File: src/rtl/alu_arbiter.sv
// alu_arbiter: two requesters share one external combinational ALU through an IDLE/EXEC/RESP FSM.
// Optional define ALU_ARB_FIXED_PRIO_EN replaces round robin with fixed priority for requester 0.
module alu_arbiter #(
   parameter int W     = 32,
   parameter int CMD_W = 4
) (
   input  logic             clk,
   input  logic             rst_n,
   input  logic             req0,
   input  logic             req1,
   input  logic [CMD_W-1:0] cmd0,
   input  logic [CMD_W-1:0] cmd1,
   input  logic [W-1:0]     a0,
   input  logic [W-1:0]     a1,
   input  logic [W-1:0]     b0,
   input  logic [W-1:0]     b1,
   output logic             done0,
   output logic             done1,
   output logic [W-1:0]     result,
   output logic             err,
   output logic             busy,
   output logic [W-1:0]     alu_in1,
   output logic [W-1:0]     alu_in2,
   output logic [CMD_W-1:0] alu_cmd,
   input  logic [W-1:0]     alu_result
);

   typedef enum logic [1:0] {IDLE, EXEC, RESP} state_t;

   state_t           state;
   logic [CMD_W-1:0] lat_cmd;
   logic [W-1:0]     lat_a;
   logic [W-1:0]     lat_b;
   logic             lat_id;
   logic             gnt;
`ifndef ALU_ARB_FIXED_PRIO_EN
   logic             last;
`endif

   function automatic logic cmd_supported(input logic [CMD_W-1:0] c);
      logic ok;
      ok = 1'b0;
      case (c)
         CMD_W'(4'b0000), CMD_W'(4'b0010), CMD_W'(4'b0100),
         CMD_W'(4'b0101), CMD_W'(4'b0110), CMD_W'(4'b0111),
         CMD_W'(4'b1000), CMD_W'(4'b1001), CMD_W'(4'b1010): ok = 1'b1;
         default: ok = 1'b0;
      endcase
      return ok;
   endfunction

   // gnt is the id of the winning requester; only meaningful when some request is high
   always_comb begin
`ifdef ALU_ARB_FIXED_PRIO_EN
      gnt = ~req0;
`else
      if (req0 && req1) gnt = ~last;
      else              gnt = req1;
`endif
   end

   // The shared ALU always sees the latched operation, so it is stable through EXEC
   assign alu_in1 = lat_a;
   assign alu_in2 = lat_b;
   assign alu_cmd = lat_cmd;

   always_ff @(posedge clk or negedge rst_n) begin
      if (!rst_n) begin
         state   <= IDLE;
         lat_cmd <= '0;
         lat_a   <= '0;
         lat_b   <= '0;
         lat_id  <= 1'b0;
         result  <= '0;
         err     <= 1'b0;
         done0   <= 1'b0;
         done1   <= 1'b0;
         busy    <= 1'b0;
`ifndef ALU_ARB_FIXED_PRIO_EN
         last    <= 1'b1;
`endif
      end else begin
         case (state)
            IDLE: begin
               done0 <= 1'b0;
               done1 <= 1'b0;
               err   <= 1'b0;
               if (req0 || req1) begin
                  lat_id  <= gnt;
                  lat_cmd <= gnt ? cmd1 : cmd0;
                  lat_a   <= gnt ? a1 : a0;
                  lat_b   <= gnt ? b1 : b0;
`ifndef ALU_ARB_FIXED_PRIO_EN
                  last    <= gnt;
`endif
                  busy    <= 1'b1;
                  state   <= EXEC;
               end
            end
            EXEC: begin
               // Unsupported commands still complete, but report zero with err
               if (cmd_supported(lat_cmd)) begin
                  result <= alu_result;
                  err    <= 1'b0;
               end else begin
                  result <= '0;
                  err    <= 1'b1;
               end
               done0 <= ~lat_id;
               done1 <= lat_id;
               busy  <= 1'b1;
               state <= RESP;
            end
            RESP: begin
               done0 <= 1'b0;
               done1 <= 1'b0;
               err   <= 1'b0;
               busy  <= 1'b0;
               state <= IDLE;
            end
            default: begin
               done0 <= 1'b0;
               done1 <= 1'b0;
               err   <= 1'b0;
               busy  <= 1'b0;
               state <= IDLE;
            end
         endcase
      end
   end

endmodule

File: config.mk
export PLATFORM = asap7
export DESIGN_NAME = alu_arbiter
export DESIGN_NICKNAME = d
export VERILOG_FILES = /design/src/rtl/alu_arbiter.sv
export SDC_FILE = /design/constraint.sdc
export NUM_CORES = 1
export LEC_CHECK = 0
export ABC_AREA = 0
export BUFFER_PORTS_ARGS = -buffer_cell BUFx2_ASAP7_75t_R
export CORE_UTILIZATION = 39
export CORNER = BC
export CTS_CLUSTER_DIAMETER = 30
export DETAILED_ROUTE_END_ITERATION = 16
export PLACE_DENSITY_LB_ADDON = 0.15
export SYNTH_ARGS = -nofsm -noshare
export SYNTH_HDL_FRONTEND = slang
export SYNTH_SLANG_ARGS = --single-unit
File: constraint.sdc
# times in ps, capacitances in fF
create_clock -name clk -period 200 [get_ports clk]
set_input_delay 40 -clock clk [delete_from_list [all_inputs] [get_ports clk]]
set_output_delay 40 -clock clk [all_outputs]
set_load 2 [all_outputs]
File: asap7_excerpts/config.mk
# Some lines of asap7/config.mk
# The design's config.mk overrides what is set with ?=.
export DONT_USE_CELLS          = *x1p*_ASAP7* *xp*_ASAP7*
export DONT_USE_CELLS          += SDF* ICG*
export MIN_ROUTING_LAYER       ?= M2
export MIN_CLK_ROUTING_LAYER   ?= M4
export MAX_ROUTING_LAYER       ?= M7
File: asap7_excerpts/tech.lef
# Some lines of asap7/lef/asap7_tech_1x_201209.lef
LAYER M1
  TYPE ROUTING ;
  DIRECTION VERTICAL ;
  PITCH 0.036 ;
  WIDTH 0.018 ;
END M1
LAYER M2
  TYPE ROUTING ;
  DIRECTION HORIZONTAL ;
  WIDTH 0.018 ;
  PITCH 0.045 0.036 ;
END M2
LAYER M3
  TYPE ROUTING ;
  DIRECTION VERTICAL ;
  PITCH 0.036 ;
  WIDTH 0.018 ;
END M3
LAYER M4
  TYPE ROUTING ;
  DIRECTION HORIZONTAL ;
  PITCH 0.048 ;
  WIDTH 0.024 ;
END M4
LAYER M5
  TYPE ROUTING ;
  DIRECTION VERTICAL ;
  PITCH 0.048 ;
  WIDTH 0.024 ;
END M5
LAYER M6
  TYPE ROUTING ;
  DIRECTION HORIZONTAL ;
  PITCH 0.064 ;
  WIDTH 0.032 ;
END M6
LAYER M7
  TYPE ROUTING ;
  DIRECTION VERTICAL ;
  PITCH 0.064 ;
  WIDTH 0.032 ;
  TYPE ROUTING ;
  DIRECTION VERTICAL ;
END M7
# Some lines of asap7/lef/asap7sc7p5t_28_R_1x_220121a.lef
SITE asap7sc7p5t
  CLASS CORE ;
  SIZE 0.054 BY 0.270 ;
END asap7sc7p5t
File: asap7_excerpts/setRC.tcl
# Some lines of asap7/setRC.tcl
# Resistance in kohm and capacitance in fF, per um of wire. Final timing uses extracted values instead.
set_layer_rc -layer M2 -resistance 4.62311E-02 -capacitance 1.84542E-01
set_layer_rc -layer M3 -resistance 3.63251E-02 -capacitance 1.53955E-01
set_layer_rc -layer M4 -resistance 2.03083E-02 -capacitance 1.89434E-01
set_layer_rc -layer M5 -resistance 1.93005E-02 -capacitance 1.71593E-01
set_layer_rc -layer M6 -resistance 1.18619E-02 -capacitance 1.76146E-01
set_layer_rc -layer M7 -resistance 1.25311E-02 -capacitance 1.47030E-01
set_wire_rc -signal -resistance 3.23151E-02 -capacitance 1.73323E-01
set_wire_rc -clock -resistance 5.13971E-02 -capacitance 1.44549E-01
File: asap7_excerpts/cells.lib
/* An excerpt, not the whole library; the values are those that the flow read. It holds, for a
   selection of cell families, the type with the most total area after synthesis of run 1. Some
   cells of the worst setup path after layout of run 1 are included. Some of that path's arcs have
   their delay table, with only the index points near the path's slews and loads. Of an arc's
   conditions, only those that set its delay on the path are kept. All files have the units and
   conditions of the first. Other cells, attributes and tables are omitted. */
/* asap7/lib/NLDM/asap7sc7p5t_AO_RVT_FF_nldm_211120.lib.gz */
library (asap7sc7p5t_AO_RVT_FF_nldm_211120) {
  delay_model : table_lookup;
  capacitive_load_unit (1,ff);
  leakage_power_unit : "1pW";
  time_unit : "1ps";
  voltage_unit : "1V";
  input_threshold_pct_fall : 50;
  input_threshold_pct_rise : 50;
  nom_temperature : 0;
  nom_voltage : 0.77;
  output_threshold_pct_fall : 50;
  output_threshold_pct_rise : 50;
  slew_lower_threshold_pct_fall : 10;
  slew_lower_threshold_pct_rise : 10;
  slew_upper_threshold_pct_fall : 90;
  slew_upper_threshold_pct_rise : 90;
  operating_conditions (PVT_0P77V_0C) {
    process : 1;
    temperature : 0;
    voltage : 0.77;
  }
  cell (AO21x1_ASAP7_75t_R) {
    area : 0.08748;
    leakage_power () {
      value : 82.0151;
    }
    pin (Y) {
      direction : output;
      function : "(A1 * A2) + (B)";
    }
    pin (A1) {
      direction : input;
      capacitance : 0.620008;
      rise_capacitance : 0.620008;
      fall_capacitance : 0.611597;
    }
    pin (A2) {
      direction : input;
      capacitance : 0.634173;
      rise_capacitance : 0.634173;
      fall_capacitance : 0.634001;
    }
    pin (B) {
      direction : input;
      capacitance : 0.634463;
      rise_capacitance : 0.626818;
      fall_capacitance : 0.634463;
    }
  }
}
/* asap7/lib/NLDM/asap7sc7p5t_INVBUF_RVT_FF_nldm_220122.lib.gz */
library (asap7sc7p5t_INVBUF_RVT_FF_nldm_211120) {
  lu_table_template (delay_template_7x7_x1) {
    variable_1 : input_net_transition;
    variable_2 : total_output_net_capacitance;
  }
  cell (BUFx3_ASAP7_75t_R) {
    area : 0.08748;
    pin (Y) {
      direction : output;
      function : "A";
      timing () {
        related_pin : "A";
        timing_sense : positive_unate;
        timing_type : combinational;
        cell_rise (delay_template_7x7_x1) {
          index_1 ("10, 20");
          index_2 ("11.52, 23.04, 46.08");
          values ( \
            "22.9715, 33.2555, 53.6453", \
            "25.6585, 35.9459, 56.3511" \
          );
        }
      }
    }
    pin (A) {
      direction : input;
      capacitance : 0.693513;
      rise_capacitance : 0.693366;
      fall_capacitance : 0.693513;
    }
  }
  cell (INVx2_ASAP7_75t_R) {
    area : 0.05832;
    pin (Y) {
      direction : output;
      function : "!A";
      timing () {
        related_pin : "A";
        timing_sense : negative_unate;
        timing_type : combinational;
        cell_rise (delay_template_7x7_x1) {
          index_1 ("20, 40");
          index_2 ("1.44, 2.88");
          values ( \
            "8.25895, 11.2629", \
            "10.978, 14.9511" \
          );
        }
      }
    }
    pin (A) {
      direction : input;
      capacitance : 1.32045;
      rise_capacitance : 1.31949;
      fall_capacitance : 1.32045;
    }
  }
}
/* asap7/lib/NLDM/asap7sc7p5t_OA_RVT_FF_nldm_211120.lib.gz */
library (asap7sc7p5t_OA_RVT_FF_nldm_211120) {
  lu_table_template (delay_template_7x7_x1) {
    variable_1 : input_net_transition;
    variable_2 : total_output_net_capacitance;
  }
  cell (OA22x2_ASAP7_75t_R) {
    area : 0.1458;
    leakage_power () {
      value : 128.565;
    }
    pin (Y) {
      direction : output;
      function : "(A1 * B1) + (A1 * B2) + (A2 * B1) + (A2 * B2)";
      timing () {
        related_pin : "A2";
        timing_sense : positive_unate;
        timing_type : combinational;
        when : "(!A1 * B1 * !B2)";
        cell_rise (delay_template_7x7_x1) {
          index_1 ("40, 80");
          index_2 ("1.44, 2.88, 5.76");
          values ( \
            "24.5033, 27.0971, 31.5126", \
            "29.8181, 32.4662, 36.8769" \
          );
        }
      }
    }
    pin (A1) {
      direction : input;
      capacitance : 0.610814;
      rise_capacitance : 0.603169;
      fall_capacitance : 0.610814;
    }
    pin (A2) {
      direction : input;
      capacitance : 0.649591;
      rise_capacitance : 0.649288;
      fall_capacitance : 0.649591;
    }
    pin (B1) {
      direction : input;
      capacitance : 0.563203;
      rise_capacitance : 0.563203;
      fall_capacitance : 0.562858;
    }
    pin (B2) {
      direction : input;
      capacitance : 0.618206;
      rise_capacitance : 0.618206;
      fall_capacitance : 0.611621;
    }
  }
  cell (OAI21x1_ASAP7_75t_R) {
    area : 0.11664;
    pin (Y) {
      direction : output;
      function : "(!A1 * !A2) + (!B)";
      timing () {
        related_pin : "B";
        timing_sense : negative_unate;
        timing_type : combinational;
        when : "(!A1 * A2)";
        cell_fall (delay_template_7x7_x1) {
          index_1 ("5, 10, 20");
          index_2 ("1.44, 2.88, 5.76");
          values ( \
            "7.94793, 10.8912, 16.7177", \
            "9.36725, 12.2977, 18.1639", \
            "11.7389, 15.2334, 21.1872" \
          );
        }
      }
    }
    pin (A1) {
      direction : input;
      capacitance : 1.23921;
      rise_capacitance : 1.23921;
      fall_capacitance : 1.22492;
    }
    pin (A2) {
      direction : input;
      capacitance : 1.07892;
      rise_capacitance : 1.07761;
      fall_capacitance : 1.07892;
    }
    pin (B) {
      direction : input;
      capacitance : 1.37889;
      rise_capacitance : 1.37827;
      fall_capacitance : 1.37889;
    }
  }
}
/* asap7/lib/NLDM/asap7sc7p5t_SIMPLE_RVT_FF_nldm_211120.lib.gz */
library (asap7sc7p5t_SIMPLE_RVT_FF_nldm_250407) {
  lu_table_template (delay_template_7x7) {
    variable_1 : input_net_transition;
    variable_2 : total_output_net_capacitance;
  }
  cell (AND2x2_ASAP7_75t_R) {
    area : 0.08748;
    cell_leakage_power : 91.3895;
    leakage_power () {
      value : 91.3895;
    }
    pin (Y) {
      direction : output;
      function : "(A * B)";
      timing () {
        related_pin : "B";
        timing_sense : positive_unate;
        timing_type : combinational;
        cell_rise (delay_template_7x7) {
          index_1 ("20, 40");
          index_2 ("1.44, 2.88");
          values ( \
            "18.674, 21.1732", \
            "22.2, 24.7497" \
          );
        }
      }
    }
    pin (A) {
      direction : input;
      capacitance : 0.565527;
      rise_capacitance : 0.565527;
      fall_capacitance : 0.554236;
    }
    pin (B) {
      direction : input;
      capacitance : 0.577011;
      rise_capacitance : 0.576139;
      fall_capacitance : 0.577011;
    }
  }
}
/* asap7/lib/NLDM/asap7sc7p5t_SEQ_RVT_FF_nldm_220123.lib */
library (asap7sc7p5t_SEQ_RVT_FF_nldm_220123) {
  lu_table_template (delay_template_7x7) {
    variable_1 : input_net_transition;
    variable_2 : total_output_net_capacitance;
  }
  cell (DFFASRHQNx1_ASAP7_75t_R) {
    area : 0.37908;
    leakage_power () {
      value : 190.671;
    }
    pin (QN) {
      direction : output;
      function : "IQN";
      timing () {
        related_pin : "CLK";
        timing_sense : non_unate;
        timing_type : rising_edge;
        cell_rise (delay_template_7x7) {
          index_1 ("20, 40");
          index_2 ("1.44, 2.88");
          values ( \
            "44.7092, 50.5411", \
            "48.6359, 54.4694" \
          );
        }
      }
    }
    pin (CLK) {
      direction : input;
      capacitance : 0.503152;
      rise_capacitance : 0.503152;
      fall_capacitance : 0.502958;
    }
    pin (D) {
      direction : input;
      capacitance : 0.623429;
      rise_capacitance : 0.623429;
      fall_capacitance : 0.620511;
    }
    pin (RESETN) {
      direction : input;
      capacitance : 0.802909;
      rise_capacitance : 0.802909;
      fall_capacitance : 0.800303;
    }
    pin (SETN) {
      direction : input;
      capacitance : 1.16446;
      rise_capacitance : 1.16211;
      fall_capacitance : 1.16446;
    }
    ff (IQN,IQNN) {
      clear : "!SETN";
      clocked_on : "CLK";
      next_state : "!D";
      preset : "!RESETN";
    }
  }
}
After elaboration in Yosys (flattened, before gate mapping)
Memories as Yosys holds them, arrays and structs flattened.
Index checks and enable logic that the tools add are counted.
{"block": "word_totals", "ff_bits": 108, "latchBits": 0, "ram_bits": 0, "mem_bits_ro": 16, "input_bits": 172, "out_inout_bits": 104, "word_cells": 34, "mem_count": 1}
{"block": "op_classes", "addsub": 0, "mul": 0, "n_div": 0, "magnitude_cmp": 0, "eq_ne": 2, "shift": 0, "n_mux": 14, "bitwise_logic": 2, "n_reduce_logical": 4}
{"memory": "(name not given)", "words": 16, "word_bits": 1, "read_ports": 1, "rd_clocked_by_memory_dff": 0, "wr": 0, "line": "43", "text": "case (c)"}
{"cell": "$mux W32", "n": 3}
{"cell": "$mux W1", "n": 7}
{"cell": "$mux W4", "n": 1}
{"cell": "$pmux W2 S2", "n": 1}
{"cell": "$eq A2 B1 Y1 const B", "n": 1}
{"cell": "$logic_not A2 Y1", "n": 1}
{"cell": "$mux W2", "n": 1}
{"cell": "$ne A2 B2 Y1 const B", "n": 1}
{"cell": "$not A1 Y1", "n": 2}
{"cell": "$pmux W1 S2", "n": 1}
{"cell": "$reduce_and A2 Y1", "n": 1}
{"cell": "$logic_and A1 B1 Y1", "n": 1}
{"cell": "$logic_or A1 B1 Y1", "n": 1}

Longest topological paths before layout
Gate-level depths: netlist of run 1.
{"block": "logic_depth", "depth_word": 4, "mapped_depth": 6, "ltp_nobuf": 4}

Worst setup path before layout of run 1
OpenSTA, ideal clock, no wires.
{"block": "synth_timing", "kind": "register to register", "from": "register state[1]", "to": "register lat_cmd[1], in the netlist alu_cmd[1]", "setup_time_ps": 14.7, "arrival_ps": 161.0, "required_time_ps": 185.3, "setup_slack_ps": 24.4, "stages_incl_launch_ff": 7, "n_path_buf": 2, "synth_period_minus_slack_ps": 175.6, "cell_sequence": "DFFASRHQNx1 > AND2x2 > OAI21x1 > INVx2 > BUFx3 > BUFx3 > OA22x2"}
{"block": "synth_between", "elab_chain_cells": 2}
{"item": "start, declared", "line": "30", "text": "state_t state;"}
{"item": "start signal, assigned", "line": "69", "text": "state <= IDLE;"}
{"item": "start signal, assigned", "line": "97", "text": "state <= EXEC;"}
{"item": "start signal, assigned", "line": "112", "text": "state <= RESP;"}
{"item": "$logic_not A2 Y1", "line": "83", "text": "case (state)"}
{"item": "$reduce_and A2 Y1 (no line)"}
{"item": "end signal, assigned", "line": "90", "text": "lat_cmd <= gnt ? cmd1 : cmd0;"}
{"item": "end, declared", "line": "31", "text": "logic [CMD_W-1:0] lat_cmd;"}
No other way between the ends.
A chain may end at the register's enable or synchronous reset.

Final worst setup path of run 1
{"block": "layout_timing", "from": "register state[0]", "to": "register lat_a[4], in the netlist alu_in1[4]"}
{"block": "layout_between", "elab_chain_cells": 2}
{"item": "$logic_not A2 Y1", "line": "83"}
{"item": "$reduce_and A2 Y1 (no line)"}
{"item": "end signal, assigned", "line": "91", "text": "lat_a <= gnt ? a1 : a0;"}
{"item": "end, declared", "line": "32", "text": "logic [W-1:0] lat_a;"}
No other way between the ends.

The excerpt's cells in the synthesized netlist of run 1
{"cell": "DFFASRHQNx1", "n": 108, "total_area_um2": 40.941}
{"cell": "OA22x2", "n": 68, "total_area_um2": 9.914}
{"cell": "AND2x2", "n": 70, "total_area_um2": 6.124}
{"cell": "AO21x1", "n": 70, "total_area_um2": 6.124}
{"cell": "BUFx3", "n": 4, "total_area_um2": 0.350}
{"cell": "OAI21x1", "n": 1, "total_area_um2": 0.117}
{"cell": "INVx2", "n": 1, "total_area_um2": 0.058}
{"cell": "other types (13)", "n": 184, "total_area_um2": 12.466}
{"cell": "total", "n": 506, "total_area_um2": 76.093}

Slew, load and delay along the final worst setup path of run 1
Extracted parasitics: loads include the wires, and delays are computed at the effective capacitance, not at the whole load.
{"block": "layout_launch", "kind": "register to register", "launch_clock_arrival_ps": 49.3}
{"cell": "DFFASRHQNx1", "pins": "CLK->QN", "edges": "rise->rise", "wire_delay_in_ps": 0.0, "input_transition_ps": 22.4, "fanout": 4, "load_fF": 2.58, "cell_delay_ps": 49.7}
{"cell": "AND2x2", "pins": "B->Y", "edges": "rise->rise", "wire_delay_in_ps": 0.1, "input_transition_ps": 25.7, "fanout": 2, "load_fF": 2.65, "cell_delay_ps": 21.7}
{"cell": "OAI21x1", "pins": "B->Y", "edges": "rise->fall", "wire_delay_in_ps": 0.2, "input_transition_ps": 12.4, "fanout": 3, "load_fF": 3.54, "cell_delay_ps": 14.2}
{"cell": "INVx2", "pins": "A->Y", "edges": "fall->rise", "wire_delay_in_ps": 0.3, "input_transition_ps": 21.0, "fanout": 2, "load_fF": 2.15, "cell_delay_ps": 9.8}
{"cell": "BUFx3", "pins": "A->Y", "edges": "rise->rise", "wire_delay_in_ps": 0.1, "input_transition_ps": 11.9, "fanout": 31, "load_fF": 26.20, "cell_delay_ps": 31.4}
{"cell": "OA22x2", "pins": "A2->Y", "edges": "rise->rise", "wire_delay_in_ps": 11.7, "input_transition_ps": 69.7, "fanout": 1, "load_fF": 0.78, "cell_delay_ps": 27.2}
{"block": "layout_capture", "arrival_ps": 215.9, "required_time_ps": 235.1, "setup_slack_ps": 19.2}

==> results of run 1 <==
## through the flow
stage               std cells  utilization [%]  hold WS [ps]  power (mW)
floorplan                 613                -          14.2        3.16
global route             1021             55.8         0.910        4.39
finish                   1021             55.8          2.75        4.24
global placement          974             53.8          40.1        3.80
detailed placement        974             53.8          40.9        3.83
CTS                      1021             55.8          3.82        4.25
## synth_stat cells
cell / number
AND2x2: 70
AND3x1: 3
AO21x1: 70
AO22x1: 32
AO32x1: 1
AOI21x1: 2
BUFx2: 30
BUFx3: 4
DFFASRHQNx1: 108
INVx1: 109
INVx2: 1
NAND2x1: 1
NOR2x1: 1
NOR3x1: 1
OA211x2: 1
OA21x2: 1
OA22x2: 68
OAI21x1: 1
OR4x1: 1
TIEHIx1: 1
## power groups by stage
stage | registers [mW] | clock network (mW) | logic, mW
6_report | 1.50 | 0.420 | 2.31
5_1_grt | 1.52 | 0.447 | 2.42
2_1_floorplan | 1.52 | 0 | 1.64
3_5_place_dp | 1.53 | 0 | 2.30
3_3_place_gp | 1.53 | 0 | 2.27
4_1_cts | 1.50 | 0.426 | 2.32
## area by class of cell
cell class                      instances  area [µm²]  area share (%)
Tie cell                              108        4.72            4.41
Clock buffer                           12        1.24            1.16
Tap cell                              102        2.97            2.78
Sequential cell                       108        40.9            38.3
Timing Repair Buffer                  325        24.3            22.7
Multi-Input combinational cell        253        27.7            25.9
Clock inverter                          3       0.262           0.245
Inverter                              110        4.83            4.51
## layer usage
layer	up-vias	wire [µm]	track usage, %
M5	0	156	4.96
M1	2370	-	-
M3	543	959	18.9
M4	160	274	4.46
M2	3396	683	20.5
M6	0	0	0
M7	-	0	0
## cells in the final DEF, fill, tap and decap left out, drive strengths merged
cell and n:
AND2 70, AND3 3, AO21 70, AO22 32, AO32 1, AOI21 2, BUF 337, DFFASRHQN 108
INV 113, NAND2 1, NOR2 1, NOR3 1, OA21 1, OA211 1, OA22 68, OAI21 1
OR4 1, TIEHI 108
## critical path, cell delays in order (launching register included)
cell and delay, ps:
DFFASRHQNx1 50, AND2x2 22, OAI21x1 14, INVx2 10, BUFx3 31, OA22x2 27
## kinds of logic (layout without fill, tap and decap cells)
group	after synthesis	count (layout)	synth area share [%]
AOI/OAI and AO/OA	176	176	27.5
other	1	108	0.0575
buffers and inverters	144	450	9.68
DFF	108	108	53.8
and+or+nand+nor	77	77	8.97
## flip-flops by register name, summed over array words and instances (netlist names)
signal and count:
err 1, alu_in1 32, done1 1, last 1, done0 1, lat_id 1
alu_in2 32, alu_cmd 4, state 2, result 32, busy 1
## worst paths after layout
kind                                                 to
worst max-delay path             alu_in1[4]$_DFFE_PN0P_
min in group clk                 result[16]$_DFFE_PN0P_
max in group asynchronous       alu_in2[30]$_DFFE_PN0P_
worst min register to register          done0$_DFF_PN0_
worst min-delay path            alu_in1[29]$_DFFE_PN0P_
worst max register to register   alu_in1[4]$_DFFE_PN0P_
==> impl_metrics.env, run 1 <==
export IMPL_status="completed"
export IMPL_dpl_cell_area_um2=103
export IMPL_design_core_area_um2=192
export IMPL_area_growth_synth_to_final_pct=40.6
export IMPL_worstMarginPinSlew_ps=111
export IMPL_htreeDepth=3
export IMPL_p_leak_nw=47.6
export IMPL_hold_viol=0
export IMPL_synth_area_um2=76.1
export IMPL_cap_violations=0
export IMPL_p_comb_share_pct=54.6
export IMPL_synth_cells=506
export IMPL_rsz0062_at_grt="no"
export IMPL_fin_tns_setup_ps=0
export IMPL_diodes=0
export IMPL_cts_setup_buffers=0
export IMPL_overflow=0
export IMPL_ctsHoldBuffers=32
export IMPL_drtIter0Drc=123
export IMPL_synth_area_leaders="DFFASRHQNx1, OA22x2, AND2x2"
export IMPL_slew_headroom_pct=65.3
export IMPL_ys_seq_area_share_pct=53.8
export IMPL_layout_drive_gt1_share_pct=52.3
export IMPL_vias=6469
export IMPL_p_sw_share_pct=36.5
export IMPL_vdd_ir_drop_max_uv=9900
export IMPL_critPathArrivalTime_ps=216
export IMPL_p_per_area_mw_per_mm2=39600
export IMPL_fp_dieH_um=16.0
export IMPL_viasPerCell=6.34
export IMPL_synth_cell_types=20
export IMPL_slew_violations=0
export IMPL_yosysWarningCount=1
export IMPL_setup_worst_path_end_class="register"
export IMPL_io_pins=276
export IMPL_yosysTopAreaCell="DFFASRHQNx1"
export IMPL_cts_clk_slew_worst_paths_ps=23
export IMPL_ant_nets=0
export IMPL_first_global_vias=6631
export IMPL_fin_crit_sh_pct=90.4
export IMPL_row_count=51
export IMPL_seq_power_share_pct=35.4
export IMPL_grt_pass1_wl_mm=3.26
export IMPL_cts_num_sinks=108
export IMPL_synth_seq_cells=108
export IMPL_fmax_ghz=5.53
export IMPL_worstPathRequired_ps=235
export IMPL_initial_core_util_pct=39.7
export IMPL_drcViolationCount=0
export IMPL_avgSynthCellArea_um2=0.150
export IMPL_finClkSkew_ps=3.69
export IMPL_dieWidth_um=16.0
export IMPL_wirelength_mm=2.07
export IMPL_r2r_cells=5
export IMPL_fin_area_um2=107
export IMPL_cts_resized=0
export IMPL_place_congestion=0.575
export IMPL_wl_per_cell_um=2.03
export IMPL_synth_top_area_share_pct=53.8
export IMPL_layout_setup_ws_ps=19.2
export IMPL_min_path_type="primary input to async pin"
export IMPL_cts_tree="done"
export IMPL_clock_latency_ps=49
export IMPL_regToRegSetupSlack_ps=19
export IMPL_internal_power_mw=2.69
export IMPL_numCtsBuffers=9
export IMPL_grt_max_degree=62
export IMPL_cts_buffer_depth=2
export IMPL_firstDrtPassIters=4
export IMPL_cts_root_buf="BUFx4"
export IMPL_io_buffer_count=275
export IMPL_setup_viol=0
export IMPL_nFillCells=1046
export IMPL_rr_startpoint="state[0]$_DFFE_PN0P_"
export IMPL_dieArea_um2=255
export IMPL_crit_type="register to register"
export IMPL_grt_usage_pct=9.88
export IMPL_pre_cts_ws_ps=27.8
export IMPL_cp_max_fo=31
export IMPL_startpoint_type="register"
export IMPL_crit_start="state[0]$_DFFE_PN0P_"
export IMPL_p_switching_mw=1.55
export IMPL_post_dp_hpwl_mm=1.59
export IMPL_period_needed_ps=181
export IMPL_nNetsFinal=1087
export IMPL_power_frac_clock_pct=9.9
Power figures use the tool's default switching activity.
==> inputs of run 2 (changes only) <==
- MAX_ROUTING_LAYER: default -> M5
==> run 2 against run 1 <==
Non-clock buffer count unchanged; critical path depth unchanged; clock-buffer cell count unchanged; maximum frequency increased by 0.49%; largest power group unchanged; highest routed layer unchanged.
==> impl_metrics.env, run 2 (synthesized netlist as in run 1, its figures left out) <==
export IMPL_post_dp_hpwl_mm=1.58
export IMPL_numCtsBuffers=9
export IMPL_fp_dieH_um=16.0
export IMPL_cts_buffer_depth=2
export IMPL_final_common_cell="BUFx2"
export IMPL_vias=6485
export IMPL_r2r_cells=5
export IMPL_ant_nets=0
export IMPL_clock_latency_ps=50
export IMPL_firstDrtPassIters=3
export IMPL_dieWidth_um=16.0
export IMPL_cts_root_buf="BUFx4"
export IMPL_fin_crit_sh_pct=90.0
export IMPL_busiest_layer="M2"
export IMPL_row_count=51
export IMPL_cts_num_sinks=108
export IMPL_io_buffer_count=275
export IMPL_rr_startpoint="state[0]$_DFFE_PN0P_"
export IMPL_period_needed_ps=180
export IMPL_vdd_ir_drop_max_uv=11500
export IMPL_worstMarginPinSlew_ps=113
export IMPL_design_power_total_mw=4.27
export IMPL_slew_headroom_pct=64.8
export IMPL_cts_resized=0
export IMPL_rsz0062_at_grt="no"
export IMPL_drcViolationCount=0
export IMPL_critPathTopFamily="flip-flops"
export IMPL_power_frac_clock_pct=10.6
export IMPL_slew_violations=0
export IMPL_worstPathRequired_ps=235
export IMPL_dieArea_um2=255
export IMPL_cp_depth=5
export IMPL_grt_max_degree=62
export IMPL_fin_tns_setup_ps=0
export IMPL_nNetsFinal=1087
export IMPL_p_switching_mw=1.55
export IMPL_seq_power_share_pct=35.1
export IMPL_p_per_area_mw_per_mm2=39800
export IMPL_drtIter0Drc=119
export IMPL_p_comb_share_pct=54.3
export IMPL_crit_start="state[0]$_DFFE_PN0P_"
export IMPL_min_path_type="primary input to async pin"
export IMPL_setup_viol=0
export IMPL_fmax_ghz=5.56
export IMPL_viasPerCell=6.35
export IMPL_wirelength_mm=2.09
export IMPL_critPathArrivalTime_ps=215
export IMPL_internal_power_mw=2.72
export IMPL_overflow=0
export IMPL_startpoint_type="register"
export IMPL_status="completed"
export IMPL_first_global_vias=6618
export IMPL_m3_usage_pct=19.2
export IMPL_wl_m2_um=713
export IMPL_io_pins=276
export IMPL_p_sw_share_pct=36.3
export IMPL_area_growth_synth_to_final_pct=40.9
export IMPL_setup_worst_path_end_class="register"
export IMPL_diodes=0
export IMPL_worst_path_largest_cell_delay_ps=51
export IMPL_layout_drive_gt1_share_pct=52.3
export IMPL_path_buf_inv=2
export IMPL_grt_usage_pct=13.0
export IMPL_hold_slack_ps=3.48
export IMPL_wl_per_cell_um=2.05
export IMPL_cap_violations=0
export IMPL_cts_tree="done"
export IMPL_crit_type="register to register"
export IMPL_final_cell_mix="BUFx2, INVx1, DFFASRHQNx1, TIEHIx1"
export IMPL_regToRegSetupSlack_ps=20
export IMPL_m4_length_um=249
export IMPL_place_congestion=0.626
export IMPL_cp_max_fo=31
export IMPL_finClkSkew_ps=4.13
export IMPL_hold_viol=0
export IMPL_design_core_area_um2=192
export IMPL_initial_core_util_pct=39.7
export IMPL_htreeDepth=3
export IMPL_p_leak_nw=47.8
export IMPL_cts_clk_slew_worst_paths_ps=23
export IMPL_cp_cell_sequence="AND2x2 > OAI21x1 > INVx2 > BUFx3 > OA22x2"
export IMPL_grt_pass1_wl_mm=3.30
export IMPL_grt_util_m2_pct=20.8
export IMPL_m4_usage_pct=4.16
export IMPL_routed_wl_m3_um=962
export IMPL_critical_path_slowest_cell="DFFASRHQNx1"
[run 2: changes by cell type in the layout (fill, tap and decap cells not counted)]
cell	change
INVx4	-1
BUFx2	-2
INVx3	+1
BUFx8	+2
[run 2: final cells by class]
class / count / area (µm²)
sequential: 108 / 40.9
timing repair buffer: 325 / 24.3
clock buffer: 12 / 1.44
clock inverter: 3 / 0.248
tap: 102 / 2.97
tie: 108 / 4.72
fill: 1044 / 84.6
inverter: 110 / 4.83
multi-input combinational: 253 / 27.7
[run 2: layer usage]
metal	share of wire, %	vias to the layer above
M7	0	-
M6	0	0
M5	7.8	0
M4	12	167
M3	46	515
M2	34	3433
M1	-	2370
[run 2: worst paths after layout]
| kind | to |
|---|---|
| hold reg to reg | done0$_DFF_PN0_ |
| min in group clk | result[16]$_DFFE_PN0P_ |
| max in group asynchronous | alu_in2[29]$_DFFE_PN0P_ |
| setup / recovery | alu_in1[4]$_DFFE_PN0P_ |
| hold / removal | alu_in1[29]$_DFFE_PN0P_ |
| setup reg to reg | alu_in1[4]$_DFFE_PN0P_ |
[run 2: repair_timing]
| action | in CTS | in global routing |
|---|---|---|
| hold buffers | 32 | 0 |
| setup buffers | 0 | 0 |
| endpoints found under the hold margin | 32 | 0 |
[run 2: metrics by stage]
stage               cell area, µm²  instances  setup WS (ps)  util, %
detailed placement             103        974           25.8     53.8
CTS                            107       1021           22.5     55.9
finish                         107       1021           20.0     55.9
global placement               103        974           29.3     53.8
floorplan                     80.8        613           24.4        -
global route                   107       1021           13.6     55.9
[run 2: power groups by stage]
stage | clock [mW] | sequential [mW] | combinational [mW]
floorplan | 0 | 1.52 | 1.64
CTS | 0.457 | 1.50 | 2.33
finish | 0.452 | 1.50 | 2.32
global placement | 0 | 1.53 | 2.27
detailed placement | 0 | 1.53 | 2.31
global route | 0.477 | 1.52 | 2.42
==> inputs of run 3 (changes only) <==
- ABC_AREA: 0 -> 1
- CAP_MARGIN: default -> 20
- CORE_UTILIZATION: 39 -> 51
==> run 3 against run 2 <==
The run now ends with negative setup slack unresolved; sequential share of layout area shrank 5.8 points; final area grew 18%; setup slack lost 25 ps; highest routed layer unchanged.
==> impl_metrics.env, run 3 <==
export IMPL_wl_m2_um=737
export IMPL_numCtsBuffers=9
export IMPL_cts_num_sinks=108
export IMPL_cts_root_buf="BUFx4"
export IMPL_cts_resized=0
export IMPL_synth_cell_types=18
export IMPL_synth_area_um2=92.3
export IMPL_cts_buffer_depth=2
export IMPL_place_congestion=0.625
export IMPL_area_growth_synth_to_final_pct=37.1
export IMPL_vdd_ir_drop_max_uv=12600
export IMPL_regToRegSetupSlack_ps=-5
export IMPL_synth_top_cells_by_count="OAI21x1, DFFASRHQNx1, INVx1"
export IMPL_synth_top_area_share_pct=44.3
export IMPL_dieArea_um2=239
export IMPL_hold_depth=3
export IMPL_io_buffer_count=275
export IMPL_wl_per_cell_um=1.85
export IMPL_ys_async_sr_fraction_pct=100
export IMPL_first_global_vias=6969
export IMPL_worstReg2RegEnd="alu_in2[29]$_DFFE_PN0P_"
export IMPL_crit_type="register to register"
export IMPL_drcViolationCount=0
export IMPL_grt_max_degree=70
export IMPL_critPathArrivalTime_ps=243
export IMPL_cap_violations=0
export IMPL_fmax_ghz=4.88
export IMPL_routed_wl_m3_mm=1.08
export IMPL_layout_drive_gt1_share_pct=37.5
export IMPL_routed_top_layer="M5"
export IMPL_firstDrtPassIters=4
export IMPL_m4_length_um=253
export IMPL_design_core_area_um2=177
export IMPL_layout_setup_ws_ps=-4.93
export IMPL_status="finished, violations left"
export IMPL_finClkSkew_ps=3.18
export IMPL_yosysMostFrequentCell="OAI21x1"
export IMPL_rr_startpoint="last$_DFFE_PN1P_"
export IMPL_diodes=0
export IMPL_vias=7513
export IMPL_worstPathRequired_ps=238
export IMPL_violations="negative setup slack"
export IMPL_slew_headroom_pct=38.6
export IMPL_cts_setup_buffers=0
export IMPL_period_needed_ps=205
export IMPL_final_common_cell="BUFx2"
export IMPL_nNetsFinal=1272
export IMPL_drtIter0Drc=162
export IMPL_ant_nets=0
export IMPL_grt_usage_pct=14.6
export IMPL_nFillCells=963
export IMPL_synth_seq_cells=108
export IMPL_slew_violations=0
export IMPL_ys_seq_area_share_pct=44.3
export IMPL_wirelength_mm=2.23
export IMPL_worstMarginPinSlew_ps=196
export IMPL_final_cell_mix="BUFx2, OAI21x1, DFFASRHQNx1, TIEHIx1, INVx1"
export IMPL_clock_latency_ps=49
export IMPL_setup_worst_path_end_class="register"
export IMPL_cts_clk_slew_worst_paths_ps=22
export IMPL_postLayoutCoreUtil_pct=71.5
export IMPL_cts_tree="done"
export IMPL_p_leak_nw=55.9
export IMPL_hp_start="b1[19]"
export IMPL_avgSynthCellArea_um2=0.141
export IMPL_synth_cells=654
export IMPL_p_per_area_mw_per_mm2=39500
export IMPL_yosysWarningCount=1
export IMPL_viasPerCell=6.25
export IMPL_min_path_type="primary input to register"
export IMPL_grt_pass1_wl_mm=3.48
export IMPL_initial_core_util_pct=52.1
export IMPL_fin_crit_sh_pct=102
export IMPL_startpoint_type="register"
export IMPL_io_pins=276
export IMPL_yosysTopAreaCell="DFFASRHQNx1"
export IMPL_post_dp_hpwl_mm=1.66
export IMPL_dieWidth_um=15.5
export IMPL_htreeDepth=3
export IMPL_synth_area_leaders="DFFASRHQNx1, OAI21x1, NOR2x1"
export IMPL_ys_flop_type="DFFASRHQNx1"
export IMPL_cp_max_fo=69
export IMPL_holdPathEnd="alu_in2[19]$_DFFE_PN0P_"
export IMPL_hold_viol=0
export IMPL_pre_cts_ws_ps=25.4
export IMPL_setup_viol=14
export IMPL_rsz0062_at_grt="no"
export IMPL_r2r_cells=6
export IMPL_row_count=49
export IMPL_overflow=0
export IMPL_fp_dieH_um=15.5
-- run 3: cell count changes in the layout (fill, tap and decap cells not counted), moves of 37 or more --
cell | before | now
AND2x2 | 70 | 2
AO21x1 | 70 | 33
BUFx2 | 307 | 354
NOR2x1 | 1 | 60
OA22x2 | 68 | 0
OAI21x1 | 1 | 238
-- run 3: layout make-up --
class / instances / area, µm² / area share [%]
tap: 98 / 2.86 / 2.26
clock inverter: 2 / 0.160 / 0.127
clock buffer: 14 / 1.81 / 1.43
inverter: 110 / 4.88 / 3.86
multi-input combinational: 385 / 41.5 / 32.8
tie: 108 / 4.72 / 3.73
sequential: 108 / 40.9 / 32.3
timing repair buffer: 378 / 29.7 / 23.5
-- run 3: kinds of logic (layout without fill, tap and decap cells) --
logic type | count (synthesis) | count (layout) | share of synthesized area, %
simple gates | 112 | 112 | 11.5
buf+inv | 160 | 504 | 10.7
other cells | 1 | 108 | 0.0474
flops | 108 | 108 | 44.3
compound gates | 273 | 273 | 33.4
-- run 3: routing by layer --
layer	vias up	GRT usage, %
M7	-	-
M6	0	-
M5	0	5.30
M4	162	4.84
M3	553	21.6
M2	3935	23.5
M1	2863	-
-- run 3: report_power, final --
part / leakage, nW / internal, mW / switching [mW]
Combinational: 42.0 / 1.12 / 1.85
Clock: 1.60 / 0.233 / 0.264
Sequential: 12.4 / 1.37 / 0.166
-- run 3: stage by stage --
| step | setup TNS [ps] | hold WS (ps) | std cells | area, µm² | total power [mW] |
|---|---|---|---|---|---|
| 6_report | -37.6 | 1.37 | 1203 | 127 | 5.00 |
| 5_1_grt | 0 | 0.0194 | 1203 | 127 | 5.19 |
| 4_1_cts | 0 | 0.0117 | 1161 | 124 | 5.00 |
| 3_5_place_dp | 0 | 38.5 | 1109 | 119 | 4.50 |
| 3_3_place_gp | 0 | 38.0 | 1109 | 119 | 4.49 |
| 2_1_floorplan | 0 | 14.2 | 761 | 97.0 | 3.81 |
-- run 3: how the worst max path moves through the flow --
stage                               startpoint                      end  cells past startpoint
after floorplan           state[0]$_DFFE_PN0P_  alu_in1[17]$_DFFE_PN0P_                      6
after global placement                    req1  alu_in2[29]$_DFFE_PN0P_                      7
after detailed placement                  req1  alu_in2[29]$_DFFE_PN0P_                      7
after CTS                 state[0]$_DFFE_PN0P_  alu_in1[27]$_DFFE_PN0P_                      5
after global routing          last$_DFFE_PN1P_  alu_in2[29]$_DFFE_PN0P_                      7
final                         last$_DFFE_PN1P_  alu_in2[29]$_DFFE_PN0P_                      6
-- run 3: worst max-delay path, stage by stage (launching register included) --
cell         delay [ps]
DFFASRHQNx1          47
INVx1                11
AOI21x1              20
BUFx24               30
OAI21x1              16
OAI21x1              11
BUFx2                14
-- run 3: timing repair --
action                                 in CTS  in global routing
endpoints found under the hold margin      37                 40
hold buffers                               36                 42
setup endpoints to repair                   0                  0
